==> src/rtl/ntt_seq.sv <==
// Sequencer for the dual-pipelined NTT: feeds P coefficient pairs, collects P results, and drives the shared FIFO addresses.
// The read address leads the NTT input enable by one cycle. Writes follow ntt_out_en with no stall, and a drain watchdog aborts a stuck transform.
module ntt_seq #(
    parameter int STAGE_CNT      = 7,
    parameter int MUL_STAGE_CNT  = 4,
    parameter int MUL_STAGE_BITS = 2,
    parameter int FIFO2_BITS     = 5,
    parameter int TIMEOUT        = 1024
) (
    input  logic                            clk,
    input  logic                            rst,
    input  logic                            start,
    output logic                            busy,
    output logic                            done,
    output logic                            err,
    output logic                            rd_en,
    output logic [STAGE_CNT-1:0]            rd_addr,
    output logic                            ntt_in_en,
    input  logic                            ntt_out_en,
    output logic                            wr_en,
    output logic [STAGE_CNT-1:0]            wr_addr,
    input  logic [STAGE_CNT-1:0]            fifo_en,
    output logic [MUL_STAGE_BITS-1:0]       fifom_addr,
    output logic [FIFO2_BITS*STAGE_CNT-1:0] fifo2_addr
);

    localparam int P       = 1 << STAGE_CNT;
    localparam int TO_BITS = (TIMEOUT > 1) ? $clog2(TIMEOUT) : 1;

    typedef enum logic [1:0] {S_IDLE, S_FEED, S_DRAIN, S_DONE} state_t;

    state_t                    state, state_n;
    logic [STAGE_CNT-1:0]      rd_cnt;
    logic [STAGE_CNT-1:0]      wr_cnt;
    logic [TO_BITS-1:0]        to_cnt;
    logic [MUL_STAGE_BITS-1:0] fm_cnt;
    logic                      last_wr;
    logic                      set_err;

    assign rd_addr    = rd_cnt;
    assign wr_addr    = wr_cnt;
    assign fifom_addr = fm_cnt;

    always_comb begin
        state_n = state;
        set_err = 1'b0;
        busy    = (state == S_FEED) || (state == S_DRAIN);
        done    = (state == S_DONE);
        rd_en   = (state == S_FEED);
        wr_en   = ntt_out_en && busy;
        last_wr = wr_en && (wr_cnt == STAGE_CNT'(P - 1));
        case (state)
            S_IDLE:  if (start) state_n = S_FEED;
            S_FEED:  if (rd_cnt == STAGE_CNT'(P - 1)) state_n = S_DRAIN;
            S_DRAIN: begin
                // Completion takes priority over a watchdog expiring in the same cycle.
                if (last_wr) begin
                    state_n = S_DONE;
                end else if (to_cnt == TO_BITS'(TIMEOUT - 1)) begin
                    state_n = S_IDLE;
                    set_err = 1'b1;
                end
            end
            S_DONE:  state_n = S_IDLE;
            default: state_n = S_IDLE;
        endcase
    end

    always_ff @(posedge clk or posedge rst) begin
        if (rst) begin
            state     <= S_IDLE;
            rd_cnt    <= '0;
            wr_cnt    <= '0;
            to_cnt    <= '0;
            fm_cnt    <= '0;
            ntt_in_en <= 1'b0;
            err       <= 1'b0;
        end else begin
            state     <= state_n;
            ntt_in_en <= rd_en;
            rd_cnt    <= (state == S_FEED) ? rd_cnt + 1'b1 : '0;
            to_cnt    <= (state == S_DRAIN) ? to_cnt + 1'b1 : '0;
            if (state == S_IDLE)
                wr_cnt <= '0;
            else if (wr_en)
                wr_cnt <= wr_cnt + 1'b1;
            if ((state == S_IDLE) && start)
                err <= 1'b0;
            else if (set_err)
                err <= 1'b1;
            // Starts at 0 on the first FEED cycle and is back at 0 on every IDLE cycle.
            if ((state == S_IDLE) || (state_n == S_IDLE))
                fm_cnt <= '0;
            else if (fm_cnt == MUL_STAGE_BITS'(MUL_STAGE_CNT - 2))
                fm_cnt <= '0;
            else
                fm_cnt <= fm_cnt + 1'b1;
        end
    end

    for (genvar i = 0; i < STAGE_CNT; i++) begin : g_f2
        localparam int H = 1 << (STAGE_CNT - 1 - i);
        localparam int F = (H > MUL_STAGE_CNT) ? (H - MUL_STAGE_CNT - 1) : (MUL_STAGE_CNT - H - 1);
        if ((i == 0) || (F <= 1)) begin : g_zero
            logic unused_fifo_en;
            assign unused_fifo_en = fifo_en[i];
            assign fifo2_addr[i*FIFO2_BITS +: FIFO2_BITS] = '0;
        end else begin : g_cnt
            // Circular buffer pointer: survives across transforms, only rst clears it.
            logic [FIFO2_BITS-1:0] cnt;
            always_ff @(posedge clk or posedge rst) begin
                if (rst)
                    cnt <= '0;
                else if (fifo_en[i])
                    cnt <= (cnt == FIFO2_BITS'(F - 1)) ? '0 : cnt + 1'b1;
            end
            assign fifo2_addr[i*FIFO2_BITS +: FIFO2_BITS] = cnt;
        end
    end

endmodule
==> config.mk <==
export PLATFORM = asap7
export DESIGN_NAME = ntt_seq
export DESIGN_NICKNAME = d
export VERILOG_FILES = /design/src/rtl/ntt_seq.sv
export SDC_FILE = /design/constraint.sdc
export NUM_CORES = 1
export LEC_CHECK = 0
export BUFFER_PORTS_ARGS = -buffer_cell BUFx3_ASAP7_75t_R
export CAP_MARGIN = 15
export CORE_UTILIZATION = 59
export CORNER = WC
export CTS_BUF_LIST = BUFx16f_ASAP7_75t_R
export DETAILED_ROUTE_END_ITERATION = 8
export PLACE_DENSITY_LB_ADDON = 0.3
export SYNTH_ARGS = -nofsm -noshare
export SYNTH_HDL_FRONTEND = slang
export SYNTH_SLANG_ARGS = --single-unit
export TNS_END_PERCENT = 10
==> constraint.sdc <==
# times in ps, capacitances in fF
create_clock -name clk -period 1030 [get_ports clk]
set_input_delay 206 -clock clk [delete_from_list [all_inputs] [get_ports clk]]
set_output_delay 206 -clock clk [all_outputs]
set_load 10 [all_outputs]
==> results.tsv <==
stage	metric	value	unit
yosys	yosysWarnings	1	
routing	drc	0	
worst_setup_path	start_kind	register	
floorplan	core-area	61.7	µm²
clock_network	cts_sinks	50	
sta	finalHoldViolations	0	
place	gp_congestion	0.552	
power_and_ir_drop	peakVddDrop	1.23	mV
routing	via_per_inst	5.97	
worst_hold_path	hold_class	reg2reg	
place	io_buffer_count	49	
worst_setup_path	critical_path_required	824	ps
global_route	grt_util_m3	16.3	%
yosys	syn-cell-area	36.9	µm²
worst_setup_path	path_class	reg2out	
clock_network	root_buffer	BUFx16f	
sta	clock.fmax	1640	MHz
power_and_ir_drop	power_frac_clock	18.0	%
yosys	avgSynthCellArea	0.142	µm²
yosys	synth_largest_area_cell	DFFASRHQNx1	
floorplan	start_util	59.8	%
global_route	grt_use_total	7.89	%
clock_network	h-tree-depth	2	
yosys	ys_types	32	
clock_network	clockBufferDepth	2	
global_route	use_m4	3.14	%
yosys	yosysMostFrequentCell	INVx1	
power_and_ir_drop	p_comb_share	51.8	%
global_route	grt_overflow	0	
floorplan	die_x	9.91	µm
worst_setup_path	crit_fanout	9	
global_route	grt_pass1_vias	2425	
clock_network	cts.repair.resized	0	
yosys	async_flop_share	100	%
run_status	status	completed	
clock_network	path_clk_slew	16	ps
worst_setup_path	r2r-start	state[1]	
yosys	synth.area.top_cells	DFFASRHQNx1 51%, AND3x1 7.3%, INVx1 6.0%	
sta	tightestPinTransition	204	ps
power_and_ir_drop	leakage	451	nW
routing	vias	2506	
yosys	synth_top_area_share	51.3	%
worst_setup_path	slowest_stage	DFFASRHQNx1	
worst_setup_path	crit_chain	XNOR2x1 -> INVx1 -> NAND2x1 -> INVx1 -> BUFx3	
routing	postRouteAntennaNets	0	
floorplan	design.die.area	98.3	µm²
routing	routedWlPerCell	1.48	µm
yosys	synthCells	260	
sta	finalCriticalPeriod	609	ps
finish	drive_gt1_share	26.8	%
sta	rsz0062_at_grt	false	
worst_setup_path	cp-end-kind	primary output	
floorplan	ios	68	
global_route	grt_pass1_wl	1030	µm
yosys	ys_ff_latch	50	
place	post-dp-hpwl	475	µm
finish	final_util	74.5	%
yosys	ys_top_cells_by_count	51 x INVx1, 50 x DFFASRHQNx1, 31 x AND3x1, 17 x NAND2x1	
sta	setup-violations-final	0	
floorplan	dieHeight	9.91	µm
power_and_ir_drop	power.density	5290	mW/mm²
clock_network	post-cts-setup-buffer-count	0	
yosys	synth-seq-area-share	51.3	%
worst_setup_path	timing.critical_path.mode_cell	INVx1	
sta	relSlewSlack	36.4	%
global_route	use_m2	16.2	%
clock_network	numCtsBuffers	5	
sta	skew	3.41	ps
routing	first_iter_violations	37	
clock_network	clock_latency	56	ps
global_route	grt.busiest_layer	M3	
worst_hold_path	min_from	err	
worst_setup_path	worstPathArrival	403	ps
power_and_ir_drop	cellInternalPower	0.000129	W
finish	area_growth	24.5	%
clock_network	cts_tree	built	
routing	drt-total-wl	622	µm
finish	nNetsFinal	372	
power_and_ir_drop	swShare	46.9	%
worst_setup_path	startpoint	state[1]	
flow_run	maxCapViolCount	0	
sta	fin_tns_setup	0	ps
power_and_ir_drop	power.switching	0.000114	W
yosys	synthFlopType	DFFASRHQNx1	
floorplan	row_count	29	
power_and_ir_drop	power_frac_seq	30.2	%
finish	diodes	0	
worst_setup_path	crit_path_max_incr_delay	137	ps
clock_network	cts_hold_buf	0	
sta	slew_violations	0	
global_route	grt_max_degree	32	
routing	drtPass1Iterations	3	
sta	period_share	59.1	%
## power groups by stage
stage / Clock (W) / Sequential [W] / Combinational [W]
detailed placement: 0 / 0.0000737 / 0.000126
floorplan: 0 / 0.0000709 / 0.000103
CTS: 0.0000439 / 0.0000733 / 0.000127
finish: 0.0000438 / 0.0000734 / 0.000126
global route: 0.0000453 / 0.0000746 / 0.000130
global placement: 0 / 0.0000733 / 0.000125
## area by class of cell
| class | instances | area (µm²) |
|---|---|---|
| fillers | 323 | 15.7 |
| flip-flops and latches | 50 | 19.0 |
| well taps | 58 | 1.69 |
| tie cells | 65 | 2.84 |
| inverters | 51 | 2.25 |
| clock inverters | 3 | 0.204 |
| multi-input cells | 138 | 14.1 |
| clock buffers | 5 | 1.60 |
| repair buffers | 50 | 4.36 |
## registers in the layout (all words and copies together), names as in the netlist
signal / count
ntt_in_en: 1
err: 1
wr_addr: 7
rd_addr: 7
to_cnt: 10
g_f2.g_cnt.cnt: 20
fifom_addr: 2
state: 2
## stage by stage
step	setup WS, ps	total power, W	area (µm²)	std cells	hold WS (ps)
global route	409	0.000250	46.0	420	92.1
CTS	423	0.000244	46.0	420	88.9
finish	421	0.000243	46.0	420	88.4
detailed placement	485	0.000200	44.2	412	88.9
floorplan	437	0.000174	39.7	323	85.1
global placement	488	0.000199	44.2	412	88.3
## layer usage
| metal | vias to the layer above | routed length, µm |
|---|---|---|
| M1 | 956 | - |
| M2 | 1344 | 204 |
| M3 | 160 | 320 |
| M4 | 46 | 61 |
| M5 | 0 | 35 |
| M6 | 0 | 0 |
| M7 | - | 0 |
## kinds of logic after synthesis
| kind of cell | after synthesis | synth area share [%] |
|---|---|---|
| simple gates | 91 | 22.8 |
| buf+inv | 70 | 10.3 |
| other cells | 2 | 0.237 |
| flops | 50 | 51.3 |
| xor+xnor | 14 | 6.12 |
| compound gates | 33 | 9.27 |
## critical path, delay by kind of cell, from the launching register on
family                 cells  cell delay [ps]
buffers and inverters      3              120
XOR/XNOR                   1               54
flip-flops                 1              137
AND/OR/NAND/NOR            1               33
## final timing paths
check | to | slack (ps) | cells past startpoint
min | err | 88 | 1
min reg2reg | err | 88 | 1
min in group asynchronous | g_f2[1].g_cnt.cnt[4] | 178 | 2
max in group asynchronous | to_cnt[1] | 685 | 3
max reg2reg | fifom_addr[1] | 541 | 5
max | wr_en | 421 | 5
## cells in the final DEF, fill, tap and decap left out
master,instances
OR4x1,4
OR2x6,1
OR2x2,5
INVx4,1
AO221x1,1
INVx3,1
AO32x1,1
AO22x2,1
NAND2x1,17
NOR3x1,1
XOR2x2,3
OR2x4,1
TIEHIx1,50
AND4x1,1
OR3x1,14
INVx1,51
BUFx2,1
OR4x2,2
BUFx3,49
DFFASRHQNx1,50
AOI21x1,2
AND3x1,31
OA211x2,3
XNOR2x2,10
XNOR2x1,1
NOR2x1,1
AND4x2,2
OAI21x1,7
OR5x1,3
OA21x2,3
TIELOx1,15
BUFx16f,5
AO21x1,15
INVx2,1
AND2x2,8
Note: power is estimated with default switching activity, not from simulation.
